$ cat src/rtl/uart_pkg.sv
// Shared UART definitions: receiver state encoding, parity mode constants and
// the parity helper (also intended for a future uart_tx_fifo).
//   rx_state_t         receiver FSM states
//   PARITY_NONE/ODD/EVEN  parity mode selector values
//   parity_bit()       parity bit a transmitter would append to a payload
package uart_pkg;

    localparam int PARITY_NONE   = 0;
    localparam int PARITY_ODD    = 1;
    localparam int PARITY_EVEN   = 2;
    localparam int MAX_DATA_BITS = 9;

    typedef enum logic [2:0] {
        IDLE,
        START,
        DATA,
        PARITY,
        STOP
    } rx_state_t;

    // Payload must be zero-extended to MAX_DATA_BITS; zeros do not change the XOR.
    function automatic logic parity_bit(input logic [MAX_DATA_BITS-1:0] data, input int mode);
        return (mode == PARITY_ODD) ? ~(^data) : (^data);
    endfunction

endpackage

$ cat src/rtl/sync_fifo.sv
// Synchronous FIFO with combinational (registered-read-free) head output.
//   clk, rst   clock, synchronous active-low reset
//   push/wdata write request; ignored when full unless a pop happens the same cycle
//   pop        read request; ignored when empty (no bypass of a same-cycle push)
//   rdata      head entry, forced to 0 while empty
//   full/empty/count  occupancy status
module sync_fifo #(
    parameter int WIDTH = 8,
    parameter int DEPTH = 8
) (
    input  logic                     clk,
    input  logic                     rst,
    input  logic                     push,
    input  logic [WIDTH-1:0]         wdata,
    input  logic                     pop,
    output logic [WIDTH-1:0]         rdata,
    output logic                     full,
    output logic                     empty,
    output logic [$clog2(DEPTH):0]   count
);

    localparam int AW = $clog2(DEPTH);
    localparam int CW = AW + 1;

    logic [WIDTH-1:0] mem [DEPTH];
    logic [AW-1:0]    wr_ptr;
    logic [AW-1:0]    rd_ptr;
    logic             do_push;
    logic             do_pop;

    assign empty   = (count == '0);
    assign full    = (count == CW'(DEPTH));
    assign do_pop  = pop && !empty;
    // A pop frees the slot this cycle, so a full FIFO still accepts the push.
    assign do_push = push && (!full || do_pop);
    assign rdata   = empty ? '0 : mem[rd_ptr];

    always_ff @(posedge clk) begin
        if (!rst) begin
            wr_ptr <= '0;
            rd_ptr <= '0;
            count  <= '0;
        end else begin
            if (do_push) begin
                mem[wr_ptr] <= wdata;
                wr_ptr      <= wr_ptr + AW'(1);
            end
            if (do_pop) begin
                rd_ptr <= rd_ptr + AW'(1);
            end
            case ({do_push, do_pop})
                2'b10:   count <= count + CW'(1);
                2'b01:   count <= count - CW'(1);
                default: ;
            endcase
        end
    end

endmodule

$ cat src/rtl/uart_rx_fifo.sv
// Oversampling UART receiver feeding a word FIFO behind a valid/ready port.
//   clk, rst     clock, synchronous active-low reset
//   rx           asynchronous serial input, idle high
//   m_data/m_perr/m_ferr  head-of-FIFO payload and error tags
//   m_valid/m_ready       stream handshake; pop when both high
//   overrun      one-cycle pulse when a completed frame is dropped (FIFO full)
//   fifo_count   entries held
//
// state  | meaning
// IDLE   | line idle; waits for start edge (or for line high after a break)
// START  | confirming start bit at its centre
// DATA   | sampling payload bits, LSB first
// PARITY | sampling and checking the parity bit
// STOP   | sampling stop bit(s); pushes the word on the last one
module uart_rx_fifo #(
    parameter int CLKS_PER_SAMPLE = 325,
    parameter int OVERSAMPLE      = 16,
    parameter int DATA_BITS       = 8,
    parameter int PARITY          = 0,
    parameter int STOP_BITS       = 1,
    parameter int FIFO_DEPTH      = 8
) (
    input  logic                          clk,
    input  logic                          rst,
    input  logic                          rx,
    output logic [DATA_BITS-1:0]          m_data,
    output logic                          m_perr,
    output logic                          m_ferr,
    output logic                          m_valid,
    input  logic                          m_ready,
    output logic                          overrun,
    output logic [$clog2(FIFO_DEPTH):0]   fifo_count
);

    import uart_pkg::*;

    localparam int TW = $clog2(CLKS_PER_SAMPLE + 1);
    localparam int SW = $clog2(OVERSAMPLE);
    localparam int BW = $clog2(DATA_BITS);
    localparam int EW = DATA_BITS + 2;

    localparam logic [TW-1:0] TICK_RELOAD = TW'(CLKS_PER_SAMPLE - 1);
    localparam logic [SW-1:0] SC_MID      = SW'(OVERSAMPLE / 2 - 1);
    localparam logic [SW-1:0] SC_LAST     = SW'(OVERSAMPLE - 1);

    logic                 rx_m;
    logic                 rx_s;
    logic [TW-1:0]        tick_cnt;
    logic                 tick;
    rx_state_t            state;
    logic [SW-1:0]        sc;
    logic [BW-1:0]        bit_idx;
    logic                 stop_idx;
    logic [DATA_BITS-1:0] shift;
    logic [MAX_DATA_BITS-1:0] shift_ext;
    logic                 perr;
    logic                 ferr;
    logic                 wait_high;
    logic                 start_seen;
    logic                 push;
    logic                 full;
    logic                 empty;
    logic [EW-1:0]        wdata;
    logic [EW-1:0]        rdata;

    always_ff @(posedge clk) begin
        if (!rst) begin
            rx_m <= 1'b1;
            rx_s <= 1'b1;
        end else begin
            rx_m <= rx;
            rx_s <= rx_m;
        end
    end

    assign start_seen = (state == IDLE) && !wait_high && !rx_s;
    assign tick       = (tick_cnt == '0);
    assign shift_ext  = MAX_DATA_BITS'(shift);

    // Down-counter; reloading on the start edge puts every bit sample
    // a whole number of ticks after that edge.
    always_ff @(posedge clk) begin
        if (!rst) begin
            tick_cnt <= TICK_RELOAD;
        end else if (start_seen || tick) begin
            tick_cnt <= TICK_RELOAD;
        end else begin
            tick_cnt <= tick_cnt - TW'(1);
        end
    end

    always_ff @(posedge clk) begin
        if (!rst) begin
            state     <= IDLE;
            sc        <= '0;
            bit_idx   <= '0;
            stop_idx  <= 1'b0;
            shift     <= '0;
            perr      <= 1'b0;
            ferr      <= 1'b0;
            wait_high <= 1'b0;
        end else if (state == IDLE) begin
            if (wait_high) begin
                if (rx_s) wait_high <= 1'b0;
            end else if (!rx_s) begin
                state <= START;
                sc    <= '0;
                perr  <= 1'b0;
                ferr  <= 1'b0;
            end
        end else if (tick) begin
            case (state)
                START: begin
                    if (sc == SC_MID) begin
                        sc      <= '0;
                        bit_idx <= '0;
                        state   <= rx_s ? IDLE : DATA;
                    end else begin
                        sc <= sc + SW'(1);
                    end
                end
                DATA: begin
                    if (sc == SC_LAST) begin
                        sc    <= '0;
                        shift <= {rx_s, shift[DATA_BITS-1:1]};
                        if (bit_idx == BW'(DATA_BITS - 1)) begin
                            stop_idx <= 1'b0;
                            state    <= (PARITY != PARITY_NONE) ? uart_pkg::PARITY : STOP;
                        end else begin
                            bit_idx <= bit_idx + BW'(1);
                        end
                    end else begin
                        sc <= sc + SW'(1);
                    end
                end
                uart_pkg::PARITY: begin
                    if (sc == SC_LAST) begin
                        sc       <= '0;
                        perr     <= (rx_s != parity_bit(shift_ext, PARITY));
                        stop_idx <= 1'b0;
                        state    <= STOP;
                    end else begin
                        sc <= sc + SW'(1);
                    end
                end
                STOP: begin
                    if (sc == SC_LAST) begin
                        sc <= '0;
                        if (!rx_s) ferr <= 1'b1;
                        if (stop_idx == 1'(STOP_BITS - 1)) begin
                            state <= IDLE;
                            // Last stop sample low: a break; do not re-arm until the line returns high.
                            wait_high <= !rx_s;
                        end else begin
                            stop_idx <= 1'b1;
                        end
                    end else begin
                        sc <= sc + SW'(1);
                    end
                end
                default: state <= IDLE;
            endcase
        end
    end

    assign push  = tick && (state == STOP) && (sc == SC_LAST) && (stop_idx == 1'(STOP_BITS - 1));
    // The last stop sample is folded in directly since ferr only updates next cycle.
    assign wdata = {perr, ferr | ~rx_s, shift};

    sync_fifo #(
        .WIDTH (EW),
        .DEPTH (FIFO_DEPTH)
    ) u_fifo (
        .clk   (clk),
        .rst   (rst),
        .push  (push),
        .wdata (wdata),
        .pop   (m_ready),
        .rdata (rdata),
        .full  (full),
        .empty (empty),
        .count (fifo_count)
    );

    assign m_valid = !empty;
    assign m_perr  = rdata[EW-1];
    assign m_ferr  = rdata[EW-2];
    assign m_data  = rdata[DATA_BITS-1:0];
    assign overrun = push && full && !m_ready;

endmodule

$ cat config.mk
export PLATFORM = asap7
export DESIGN_NAME = uart_rx_fifo
export DESIGN_NICKNAME = d
export VERILOG_FILES = /design/src/rtl/uart_pkg.sv /design/src/rtl/sync_fifo.sv /design/src/rtl/uart_rx_fifo.sv
export SDC_FILE = /design/constraint.sdc
export NUM_CORES = 1
export LEC_CHECK = 0
export ABC_AREA = 0
export ABC_CLOCK_PERIOD_IN_PS = 1065
export BUFFER_PORTS_ARGS = -buffer_cell BUFx2_ASAP7_75t_R
export CAP_MARGIN = 30
export CELL_PAD_IN_SITES_DETAIL_PLACEMENT = 1
export CELL_PAD_IN_SITES_GLOBAL_PLACEMENT = 1
export CORE_MARGIN = 1
export CORE_UTILIZATION = 54
export CORNER = WC
export DETAILED_ROUTE_END_ITERATION = 8
export HOLD_SLACK_MARGIN = 3.0
export PLACE_DENSITY_LB_ADDON = 0.1
export SLEW_MARGIN = 40
export SYNTH_ARGS = -nofsm -noshare
export SYNTH_HDL_FRONTEND = slang
export SYNTH_SLANG_ARGS = --single-unit
$ cat constraint.sdc
# times in ps, capacitances in fF
create_clock -name clk -period 1065 [get_ports clk]
set_input_delay 159.75 -clock clk [delete_from_list [all_inputs] [get_ports clk]]
set_output_delay 159.75 -clock clk [all_outputs]
set_load 5 [all_outputs]
* After elaboration in Yosys (flattened, before gate mapping)
Memory sizes are Yosys's and may differ from the RTL's. A register that Yosys moved wholly into a read port is not among the register bits. Cells that the tools add are included.
Cells by class: add/sub/neg operators 7, equality and inequality tests 27, mux-type cells 54, bitwise operators 5, reduce and logical (&&, ||, !) cells 38
Operator list (count):
- 3-bit two-way mux | 15
- 1-bit two-way mux | 26
- 4-bit two-way mux | 6
- 3-bit inequality test (second input constant) | 6
- 4-bit one-hot mux with 2 select lines | 2
- 2-bit inequality test (second input constant) | 7
- 3-bit one-hot mux with 4 select lines | 1
- 4-bit AND reduction | 3
- 6-bit AND reduction | 2
- 2-bit nonzero test | 6
- 10-bit two-way mux | 1
- 3-bit by 1-bit adder with 3-bit output (second input constant) | 3
- 1-bit logical AND | 9
- 9-bit logical NOT | 1
- 9-bit AND reduction | 1
- 9-bit parity | 1
- 9-bit by 1-bit subtractor with 9-bit output (second input constant) | 1
- 4-bit by 1-bit adder with 4-bit output (second input constant) | 2
- 4-bit equality test (second input constant) | 2
- 7-bit AND reduction | 1
- 3-bit by 2-bit equality test with 1-bit output (second input constant) | 2
- 3-bit equality test (second input constant) | 2
- 3-bit one-hot mux with 2 select lines | 1
- 3-bit nonzero test | 2
- other kinds (19) | 28
Storage, ports and cells: flip-flop bits (word level) 43, bits in writable memories 80, input port bits 4, output and inout bits 16, word-level logic and storage cells 146, memories kept 1
Memory list:
- u_fifo.mem | depth 8, width 10, rd ports 1, clocked after memory_dff 1, wr ports 1, line sync_fifo.sv:25 | logic [WIDTH-1:0] mem [DEPTH];

* Depth between registers and ports, before layout
Gate-level depths: netlist of run 1.
depth after elaboration 8, gate-level depth with buffers 10, depth with buffers taken out 8

* Hierarchy
From an unflattened synthesis of run 1, not the netlist that was laid out.
Unflattened totals: cells, all modules 719, area total of the unflattened synthesis 91.577 sq um
By module, submodules not included:
- sync_fifo | times used 1, cells each 503, area an instance 63.860 sq um, sequential area each 27.119 sq um
- uart_rx_fifo | times used 1, cells each 216, area an instance 27.717 sq um, sequential area each 9.331 sq um

* Worst setup path before layout of run 1
Ideal clock, no wire load.
path kind register to output, start point register tick_cnt[2], end point output overrun, data arrival time 408.9 ps, data required time 905.2 ps, setup slack 496.4 ps, cell stages (with the launch flop) 5, cell sequence DFFHQNx1 -> AND5x1 -> AND5x1 -> BUFx3 -> AND3x1
Between the ends: cells in the longest elaborated chain, start to end 6
Ends and longest elaborated chain:
- from (decl) | line uart_rx_fifo.sv:48 | logic [TW-1:0] tick_cnt;
- from (signal assigned) | line uart_rx_fifo.sv:88 | tick_cnt <= tick_cnt - TW'(1);
- 9-bit logical NOT | line uart_rx_fifo.sv:77 | assign tick = (tick_cnt == '0);
- 1-bit logical AND (3 in a row) | line uart_rx_fifo.sv:166 | assign push = tick && (state == STOP) && (sc == SC_LAST) && (stop_idx == 1'(STOP_BITS - 1));
- 1-bit logical AND (2 in a row) | line uart_rx_fifo.sv:189 | assign overrun = push && full && !m_ready;
- to (decl) | line uart_rx_fifo.sv:31 | output logic overrun,
No other way between the ends.

==> flow_summary.yaml, run 1 <==
cells_and_area:
  layout.cells.most_common: "DFFHQNx1_ASAP7_75t_R"
  fraction_of_the_core_area_covered_by_cells_at_the_end_of_the_flow: 0.596
  antenna_cells_inserted: 0
  fin_nets: 742
  final-instance-count-excl-fill: 845
  drive_above_1_share: 0.354
  area.growth.synth_to_final_pct: 8.03
  layout_common_cells: "DFFHQNx1_ASAP7_75t_R, NAND2x1_ASAP7_75t_R, OA21x2_ASAP7_75t_R"
global_route:
  grt_start_max_net_pins: 36
  grt_overflow_total: 0
  vias_in_the_first_global_route: 5973
  wire_length_of_the_first_global_routing_pass_mm: 2.89
  globalRouteTotalUtil: 0.0985
power_and_ir_drop:
  leakage_nw: 1330
  switching_share: 0.246
  power.internal_mw: 0.239
  power.sequential.fraction: 0.374
  combinationalPowerShare: 0.148
  irDropWorstVdd_v: 0.000990
  switching_power_total_mw: 0.0781
  cellPowerDensity_mw_per_mm2: 3140
  power.share.clock: 0.478
  total_power_mw: 0.318
setup_path:
  worst_r2r_path_depth: 7
  critPathMaxFanout: 18
  critical_path.reg2reg.endpoint: "u_fifo.mem[0][1]"
  rrSetupSlack_ps: 459
  worst_setup_path_end_kind: "primary output"
  required_ps: 905
  timing.critical_path.to: "m_data[7]"
  timing_worst_setup_path_type: "flip-flop to primary output"
  startpoint_of_the_most_critical_register_to_register_path: "sc[0]"
  worst-endpoint-arrival_ps: 582
  setup.worst_path.start_class: "flip-flop"
floorplan:
  std_cell_rows: 48
  design.portCount: 20
  fp.dieH_um: 15.2
  fp.coreArea_sq_um: 170
  die-area_sq_um: 230
  initial_utilization: 0.552
  die-width_um: 15.2
placed_design:
  port_buffer_cells: 19
  dp.final_hpwl_mm: 1.30
  cell_count_after_placement: 812
  gp_congestion: 0.554
drt:
  via_count: 6119
  post-route-drc-count: 0
  drt_first_iter_violations: 88
  ant_nets: 0
  detail_route.vias_per_cell: 7.24
  detail_route.wirelength_mm: 1.80
  drt-pass1-iter-count: 4
  route.detailed.wl_per_inst_um: 2.12
clocking:
  tritoncts.num_buffers: 17
  clk_pin_slew_worst_paths_ps: 22
  cts-root-buf: "BUFx4_ASAP7_75t_R"
  cts.sink_count: 125
  clock_tree.buffer_depth: 2
  clk_latency_ps: 124
  htree_num_levels: 4
  post_cts_hold_buffer_count: 0
  cts_setup_buffers: 0
  cts_tree: "done"
  cts-resized-gates: 0
flow_run:
  cap_viol_max_count: 0
sta:
  maxSlewViolCount: 0
  grt_setup_unrepaired: "no"
  max_freq_ghz: 1.35
  final-hold-violation-count: 0
  period_needed_ps: 741
  slew_limit_headroom: 0.442
  finalSetupTns_ps: 0
  setup_viol: 0
  worst_slew_pin_slew_ps: 178
  period_share: 0.696
  timing.clock.skew_ps: 8.38
synthesis:
  ys.warnings.count: 1
  syn-cell-area_sq_um: 93.8
  post_synth_inst_count: 732
  synth.ff_latch_count: 125
  synth.distinct_cells: 30
  synth-seq-area-share: 0.389
  synth_area_per_cell_sq_um: 0.128
  syn_nets: 737
worst_hold_path:
  hold_path_startpoint: "rx_m"
  class_of_the_worst_hold_path: "flip-flop to flip-flop"
status:
  outcome: "finished clean"
-- kinds of logic after synthesis --
| family | count (synthesis) | share of synthesized area |
|---|---|---|
| fa+ha+maj | 1 | 0.00218 |
| simple gates | 274 | 0.268 |
| flops | 125 | 0.389 |
| buf+inv | 134 | 0.104 |
| compound gates | 184 | 0.213 |
| xor+xnor | 14 | 0.0239 |
-- how the worst min path moves through the flow --
stage	slack (ps)	depth (start not counted)	end
final	65	1	rx_s
after global routing	63	2	rx_m
after CTS	68	1	rx_s
after detailed placement	69	1	rx_s
after global placement	68	1	rx_s
after floorplan	67	1	rx_s
-- worst max-delay path, stage by stage, from the launching register on --
cell	delay [ps]
DFFHQNx3_ASAP7_75t_R	150
BUFx10_ASAP7_75t_R	66
BUFx12_ASAP7_75t_R	50
OA211x2_ASAP7_75t_R	52
OR3x1_ASAP7_75t_R	52
AND3x1_ASAP7_75t_R	34
BUFx2_ASAP7_75t_R	44
-- through the flow --
step	cell area, sq um	setup slack (ps)	hold WS (ps)
2_1_floorplan	93.8	496	67.4
3_3_place_gp	91.6	339	68.3
3_5_place_dp	94.1	319	68.7
4_1_cts	101	324	67.5
5_1_grt	101	305	63.5
6_report	101	324	64.8
-- synthesized netlist by cell type --
master	instances	area, sq um
BUFx6f_ASAP7_75t_R	9	1.31
AND4x1_ASAP7_75t_R	13	1.33
FAx1_ASAP7_75t_R	1	0.204
AOI21x1_ASAP7_75t_R	29	3.38
OR4x2_ASAP7_75t_R	1	0.117
XOR2x2_ASAP7_75t_R	3	0.481
BUFx12f_ASAP7_75t_R	7	1.84
XNOR2x2_ASAP7_75t_R	11	1.76
INVx1_ASAP7_75t_R	72	3.15
OA21x2_ASAP7_75t_R	82	8.37
AO21x1_ASAP7_75t_R	11	0.962
OR4x1_ASAP7_75t_R	3	0.306
NOR2x1_ASAP7_75t_R	15	1.31
AND2x2_ASAP7_75t_R	27	2.36
BUFx3_ASAP7_75t_R	3	0.262
AO32x1_ASAP7_75t_R	1	0.117
BUFx2_ASAP7_75t_R	42	3.06
NAND3x1_ASAP7_75t_R	4	0.642
OAI21x1_ASAP7_75t_R	7	0.816
AND5x1_ASAP7_75t_R	6	0.700
AND3x1_ASAP7_75t_R	30	2.62
AOI211x1_ASAP7_75t_R	1	0.175
NOR3x1_ASAP7_75t_R	3	0.481
DFFHQNx1_ASAP7_75t_R	125	36.5
OR5x1_ASAP7_75t_R	9	1.05
OA211x2_ASAP7_75t_R	53	6.18
OR2x2_ASAP7_75t_R	7	0.612
OR3x1_ASAP7_75t_R	45	3.94
BUFx4f_ASAP7_75t_R	1	0.117
NAND2x1_ASAP7_75t_R	111	9.71
-- power groups by stage --
stage               clock network [mW]  logic [mW]  registers (mW)
finish                           0.152      0.0471           0.119
CTS                              0.153      0.0471           0.119
global route                     0.157      0.0492           0.119
global placement                     0      0.0428           0.124
detailed placement                   0      0.0469           0.122
floorplan                            0      0.0413           0.120
-- per-layer routing --
layer  GRT usage  routed length [um]  vias up
M5        0.0217                  25        0
M1             -                   -     2481
M7             0                   0        -
M3         0.220                 972      168
M2         0.207                 715     3438
M4        0.0252                  81       32
M6             0                   0        0
-- flip-flops by register name, indices dropped and copies added, names as in the netlist, 3 cells and up, named ones only --
| name | cells |
|---|---|
| bit_idx | 3 |
| sc | 4 |
| shift | 8 |
| state | 3 |
| tick_cnt | 9 |
| u_fifo.count | 4 |
| u_fifo.mem | 80 |
| u_fifo.rd_ptr | 3 |
| u_fifo.wr_ptr | 3 |
-- final cells by class --
type	count	area, sq um
sequential	125	36.5
fill	1241	68.7
clock buffer	25	6.40
multi-input combinational	473	47.6
tap	96	2.80
inverter	72	3.16
timing repair buffer	48	4.34
clock inverter	6	0.539
Power figures use the tool's default switching activity.
==> run 2: changes to the inputs <==
- ABC_CLOCK_PERIOD_IN_PS: 1065 -> 630
- CORE_UTILIZATION: 54 -> 45
- clock period: 1065 -> 630 ps (I/O delays scaled with it)
==> run 2 against run 1 <==
- critical path depth shrank 1
- critical path type unchanged
- largest power group unchanged
- utilization shrank 11 points
- worst setup slack lost 310 ps
- clock skew shrank 0.32 ps
- power grew 54%
- highest routed layer unchanged
- via count grew 2.3%
- routed wire length grew 9.6%
- worst hold slack lost 47 ps
- count of clock-buffer cells in the layout grew 1
- sequential share of layout area grew 0.30 points
- combinational power grew 77%
- sequential cell count is the same
==> flow_summary.yaml, run 2 (synthesis gave the netlist of run 1 again) <==
placed_design:
  port_buffer_cells: 19
  gp_congestion: 0.546
  dp.final_hpwl_mm: 1.38
global_route:
  grt_most_used_layer: "M3"
  gr-usage-m3: 0.204
  globalRouteTotalUtil: 0.0931
  grt_start_max_net_pins: 35
  wire_length_of_the_first_global_routing_pass_mm: 3.12
  use_m4: 0.0216
  vias_in_the_first_global_route: 6158
  grt_overflow_total: 0
  grt_util_m2: 0.202
setup_path:
  setup.worst_path.start_class: "flip-flop"
  critPathMaxFanout: 33
  number_of_buffer_and_inverter_stages_on_the_critical_path: 2
  timing.critical_path.slowest_cell_delay_ps: 137
  kind_of_cell_adding_the_most_delay_to_the_critical_path: "flip-flops"
  worst-endpoint-arrival_ps: 517
  startpoint_of_the_most_critical_register_to_register_path: "sc[2]"
  critical_path.cell_chain: "BUFx10 -> OA211x2 -> OR3x1 -> AND3x1 -> BUFx2"
  timing_worst_setup_path_type: "flip-flop to primary output"
  worst_setup_path_end_kind: "primary output"
  crit_path_top_delay_cell: "DFFHQNx3_ASAP7_75t_R"
  required_ps: 536
sta:
  max_freq_ghz: 1.64
  finalSetupTns_ps: 0
  timing.clock.skew_ps: 8.06
  period_share: 0.971
  maxSlewViolCount: 0
  grt_setup_unrepaired: "no"
  slew_limit_headroom: 0.487
  setup_viol: 0
  holdWs_ps: 17.8
  period_needed_ps: 611
  worst_slew_pin_slew_ps: 164
  final-hold-violation-count: 0
drt:
  drt-pass1-iter-count: 3
  route.detailed.wl_per_inst_um: 2.28
  post-route-drc-count: 0
  ant_nets: 0
  via_count: 6258
  detail_route.wirelength_mm: 1.97
  drt_first_iter_violations: 121
  detail_route.vias_per_cell: 7.26
floorplan:
  fp.dieH_um: 16.4
  std_cell_rows: 53
  die-width_um: 16.4
  fp.coreArea_sq_um: 206
  die-area_sq_um: 270
  initial_utilization: 0.456
  design.portCount: 20
power_and_ir_drop:
  power.sequential.fraction: 0.407
  irDropWorstVdd_v: 0.00152
  combinationalPowerShare: 0.170
  switching_share: 0.265
  switching_power_total_mw: 0.130
  leakage_nw: 1300
  power.share.clock: 0.423
  power.internal_mw: 0.359
  cellPowerDensity_mw_per_mm2: 4880
  total_power_mw: 0.491
cells_and_area:
  largest_register_ffs: 80
  layout_common_cells: "DFFHQNx1_ASAP7_75t_R, NAND2x1_ASAP7_75t_R, OA21x2_ASAP7_75t_R"
  regMostFlops: "u_fifo.mem"
  antenna_cells_inserted: 0
  largest_registers: "u_fifo.mem (80), tick_cnt (9), shift (8)"
  fill_cells: 1337
  fraction_of_the_core_area_covered_by_cells_at_the_end_of_the_flow: 0.489
  fin_nets: 748
  drive_above_1_share: 0.362
  layout.cells.most_common: "DFFHQNx1_ASAP7_75t_R"
  area.growth.synth_to_final_pct: 7.20
clocking:
  tritoncts.num_buffers: 17
  cts_tree: "done"
  htree_num_levels: 4
  clock_tree.buffer_depth: 2
  cts-root-buf: "BUFx4_ASAP7_75t_R"
  clk_pin_slew_worst_paths_ps: 23
  clk_latency_ps: 123
  cts.sink_count: 125
flow_run:
  cap_viol_max_count: 0
worst_hold_path:
  hold_path_startpoint: "rst"
  class_of_the_worst_hold_path: "input pin to flip-flop"
status:
  outcome: "finished clean"
run 2: changes by cell type in the layout (fill, tap and decap cells not counted), sizes merged:
| cell | delta |
|---|---|
| BUF | +7 |
run 2: worst paths after layout:
check                                        end  slack (ps)  depth (start not counted)
worst min register to register              rx_s          69                          1
worst max-delay path                      m_perr          19                          5
worst min-delay path                        rx_s          18                          3
worst max register to register  u_fifo.mem[4][0]          76                          6
run 2: what timing repair did:
item,CTS,global route
setup endpoints to repair,11,8
endpoints found under the hold margin,1,0
hold buffers,1,0
gates resized for setup,4,7
pin swaps,1,1
setup buffers,4,2
run 2: worst reg2reg max path, stage by stage, from the launching register on:
cell,delay [ps]
DFFHQNx1_ASAP7_75t_R,110
OR4x1_ASAP7_75t_R,95
OR4x2_ASAP7_75t_R,100
OR5x1_ASAP7_75t_R,76
BUFx2_ASAP7_75t_R,72
AND2x2_ASAP7_75t_R,56
AOI21x1_ASAP7_75t_R,18
run 2: power groups by stage:
stage	sequential, mW	combinational [mW]	clock (mW)
floorplan	0.203	0.0692	0
global placement	0.206	0.0775	0
detailed placement	0.207	0.0787	0
CTS	0.200	0.0822	0.210
global route	0.200	0.0875	0.217
finish	0.200	0.0834	0.208
run 2: stage by stage:
stage	cell area, sq um	std cells	setup slack (ps)
final	101	862	18.5
after floorplan	93.8	732	96.0
after detailed placement	93.8	821	81.3
after CTS	100	858	0.381
after global placement	93.4	816	81.8
after global routing	101	862	0.0704
run 2: per-layer routing:
metal | wire (um) | vias to the layer above
M1 | - | 2494
M2 | 787 | 3532
M3 | 1040 | 207
M4 | 110 | 25
M5 | 29 | 0
M6 | 0 | 0
M7 | 0 | -
run 2: cell type report:
cell class / count / area, sq um / area share
Clock buffer: 26 / 5.00 / 0.0497
Tap cell: 106 / 3.09 / 0.0307
Timing Repair Buffer: 54 / 4.52 / 0.0449
Inverter: 72 / 3.16 / 0.0315
Multi-Input combinational cell: 473 / 47.8 / 0.475
Sequential cell: 125 / 36.5 / 0.363
Clock inverter: 6 / 0.496 / 0.00493
==> run 3: changes to the inputs <==
- BUFFER_PORTS_ARGS: -buffer_cell BUFx2_ASAP7_75t_R -> -buffer_cell BUFx4_ASAP7_75t_R
==> run 3 against run 2 <==
- maximum frequency grew 0.43%
- global-route usage shrank 0.32 points
- critical path depth is the same
- routed wire length shrank 2.5%
- worst hold slack gained 2.5 ps
- cell count shrank 0.23%
- power shrank 0.61%
- sequential power is essentially flat
- via count shrank 2.0%
- worst setup slack gained 2.6 ps
- first-iteration DRC count grew 4.1%
- largest cell class unchanged
- largest power group unchanged
==> flow_summary.yaml, run 3 (synthesis gave the netlist of run 1 again) <==
status:
  outcome: "finished clean"
drt:
  detail_route.vias_per_cell: 7.13
  post-route-drc-count: 0
  route.detailed.wl_per_inst_um: 2.23
  drt_first_iter_violations: 126
  ant_nets: 0
  drt-pass1-iter-count: 2
  detail_route.wirelength_mm: 1.92
  via_count: 6132
cells_and_area:
  area.growth.synth_to_final_pct: 7.26
  drive_above_1_share: 0.361
  fin_nets: 746
  largest_registers: "u_fifo.mem (80), tick_cnt (9), shift (8)"
  postLayoutCellArea_sq_um: 101
  fraction_of_the_core_area_covered_by_cells_at_the_end_of_the_flow: 0.490
  layout_common_cells: "DFFHQNx1_ASAP7_75t_R, NAND2x1_ASAP7_75t_R, OA21x2_ASAP7_75t_R"
  largest_register_ffs: 80
  regMostFlops: "u_fifo.mem"
  antenna_cells_inserted: 0
  final-instance-count-excl-fill: 860
  layout.cells.most_common: "DFFHQNx1_ASAP7_75t_R"
setup_path:
  critical_path.cell_chain: "BUFx5 -> OA211x2 -> OR3x1 -> AND3x1 -> BUFx4"
  required_ps: 536
  timing.critical_path.slowest_cell_delay_ps: 110
  critPathMaxFanout: 39
  crit_path_top_delay_cell: "DFFHQNx3_ASAP7_75t_R"
  number_of_buffer_and_inverter_stages_on_the_critical_path: 2
  timing_worst_setup_path_type: "flip-flop to primary output"
  setup.worst_path.start_class: "flip-flop"
  worst_setup_path_end_kind: "primary output"
  worst-endpoint-arrival_ps: 514
  kind_of_cell_adding_the_most_delay_to_the_critical_path: "buffers and inverters"
sta:
  max_freq_ghz: 1.64
  finalSetupTns_ps: 0
  final-hold-violation-count: 0
  period_share: 0.966
  worst_slew_pin_slew_ps: 188
  timing.clock.skew_ps: 7.79
  slew_limit_headroom: 0.412
  grt_setup_unrepaired: "no"
  setup_viol: 0
  maxSlewViolCount: 0
  period_needed_ps: 609
floorplan:
  die-width_um: 16.4
  design.portCount: 20
  fp.coreArea_sq_um: 206
  die-area_sq_um: 270
  fp.dieH_um: 16.4
  std_cell_rows: 53
  initial_utilization: 0.456
clocking:
  clk_pin_slew_worst_paths_ps: 22
  cts.sink_count: 125
  htree_num_levels: 4
  clk_latency_ps: 122
  clock_tree.buffer_depth: 2
  cts-root-buf: "BUFx4_ASAP7_75t_R"
  tritoncts.num_buffers: 17
  cts_tree: "done"
global_route:
  grt_start_max_net_pins: 42
  grt_overflow_total: 0
  grt_util_m2: 0.198
  globalRouteTotalUtil: 0.0899
  vias_in_the_first_global_route: 6087
  gr-usage-m3: 0.199
  wire_length_of_the_first_global_routing_pass_mm: 3.05
  grt_most_used_layer: "M3"
  use_m4: 0.0199
power_and_ir_drop:
  switching_share: 0.256
  power.sequential.fraction: 0.407
  cellPowerDensity_mw_per_mm2: 4850
  power.internal_mw: 0.362
  leakage_nw: 1310
  switching_power_total_mw: 0.125
  combinationalPowerShare: 0.175
  power.share.clock: 0.418
  irDropWorstVdd_v: 0.00158
placed_design:
  dp.final_hpwl_mm: 1.33
  gp_congestion: 0.555
  cell_count_after_placement: 819
  port_buffer_cells: 19
  postPlaceCellArea_sq_um: 94.2
worst_hold_path:
  class_of_the_worst_hold_path: "input pin to flip-flop"
flow_run:
  cap_viol_max_count: 0
==> run 3: changes by cell type in the layout (fill, tap and decap cells not counted), sizes merged <==
cell	previous run	this run
BUF	80	82
INV	78	74
==> run 3: area by class of cell <==
cell class	count	area [sq um]
inverters	72	3.16
repair buffers	52	4.68
clock buffers	30	5.25
flip-flops and latches	125	36.5
multi-input cells	473	47.8
fillers	1358	105
clock inverters	2	0.146
well taps	106	3.09
==> run 3: path summary, 6_finish.rpt <==
| path | from | to | slack (ps) | cells after the start |
|---|---|---|---|---|
| max reg2reg | sc[3] | u_fifo.mem[6][5] | 52 | 7 |
| min | rx | rx_m | 20 | 2 |
| min reg2reg | rx_m | rx_s | 68 | 1 |
| max | flip-flop | m_data[3] | 21 | 5 |
==> run 3: metrics by stage <==
| stage | total power [mW] | worst slack, ps | hold slack, ps |
|---|---|---|---|
| finish | 0.488 | 21.1 | 20.3 |
| CTS | 0.490 | 0.555 | 16.8 |
| detailed placement | 0.288 | 58.7 | 69.1 |
| global placement | 0.287 | 83.5 | 67.8 |
| floorplan | 0.272 | 96.0 | 67.4 |
| global route | 0.502 | 0.711 | 12.9 |
==> run 3: power by group through the flow <==
stage               clock network (mW)  registers [mW]  logic [mW]
CTS                              0.207           0.199      0.0841
finish                           0.204           0.199      0.0853
global placement                     0           0.204      0.0826
global route                     0.213           0.199      0.0894
floorplan                            0           0.203      0.0692
detailed placement                   0           0.204      0.0836
==> run 3: what timing repair did <==
action	4_1_cts	5_1_grt
setup buffers	1	6
endpoints found under the setup margin	1	1
hold buffers	0	0
resized for setup	3	1
pin swaps	0	1
==> run 3: worst register-to-register path, stage by stage, from the launching register on <==
cell and delay (ps):
DFFHQNx1_ASAP7_75t_R 102, OR4x1_ASAP7_75t_R 91, OR4x2_ASAP7_75t_R 97, OR5x1_ASAP7_75t_R 112, BUFx3_ASAP7_75t_R 56, BUFx3_ASAP7_75t_R 41
BUFx2_ASAP7_75t_R 35, OA21x2_ASAP7_75t_R 36
==> run 3: layer usage <==
| layer | part of all wire | wire length (um) | up-vias |
|---|---|---|---|
| M1 | - | - | 2490 |
| M2 | 0.41 | 793 | 3445 |
| M3 | 0.54 | 1030 | 176 |
| M4 | 0.039 | 74 | 21 |
| M5 | 0.010 | 20 | 0 |
| M6 | 0 | 0 | 0 |
| M7 | 0 | 0 | - |
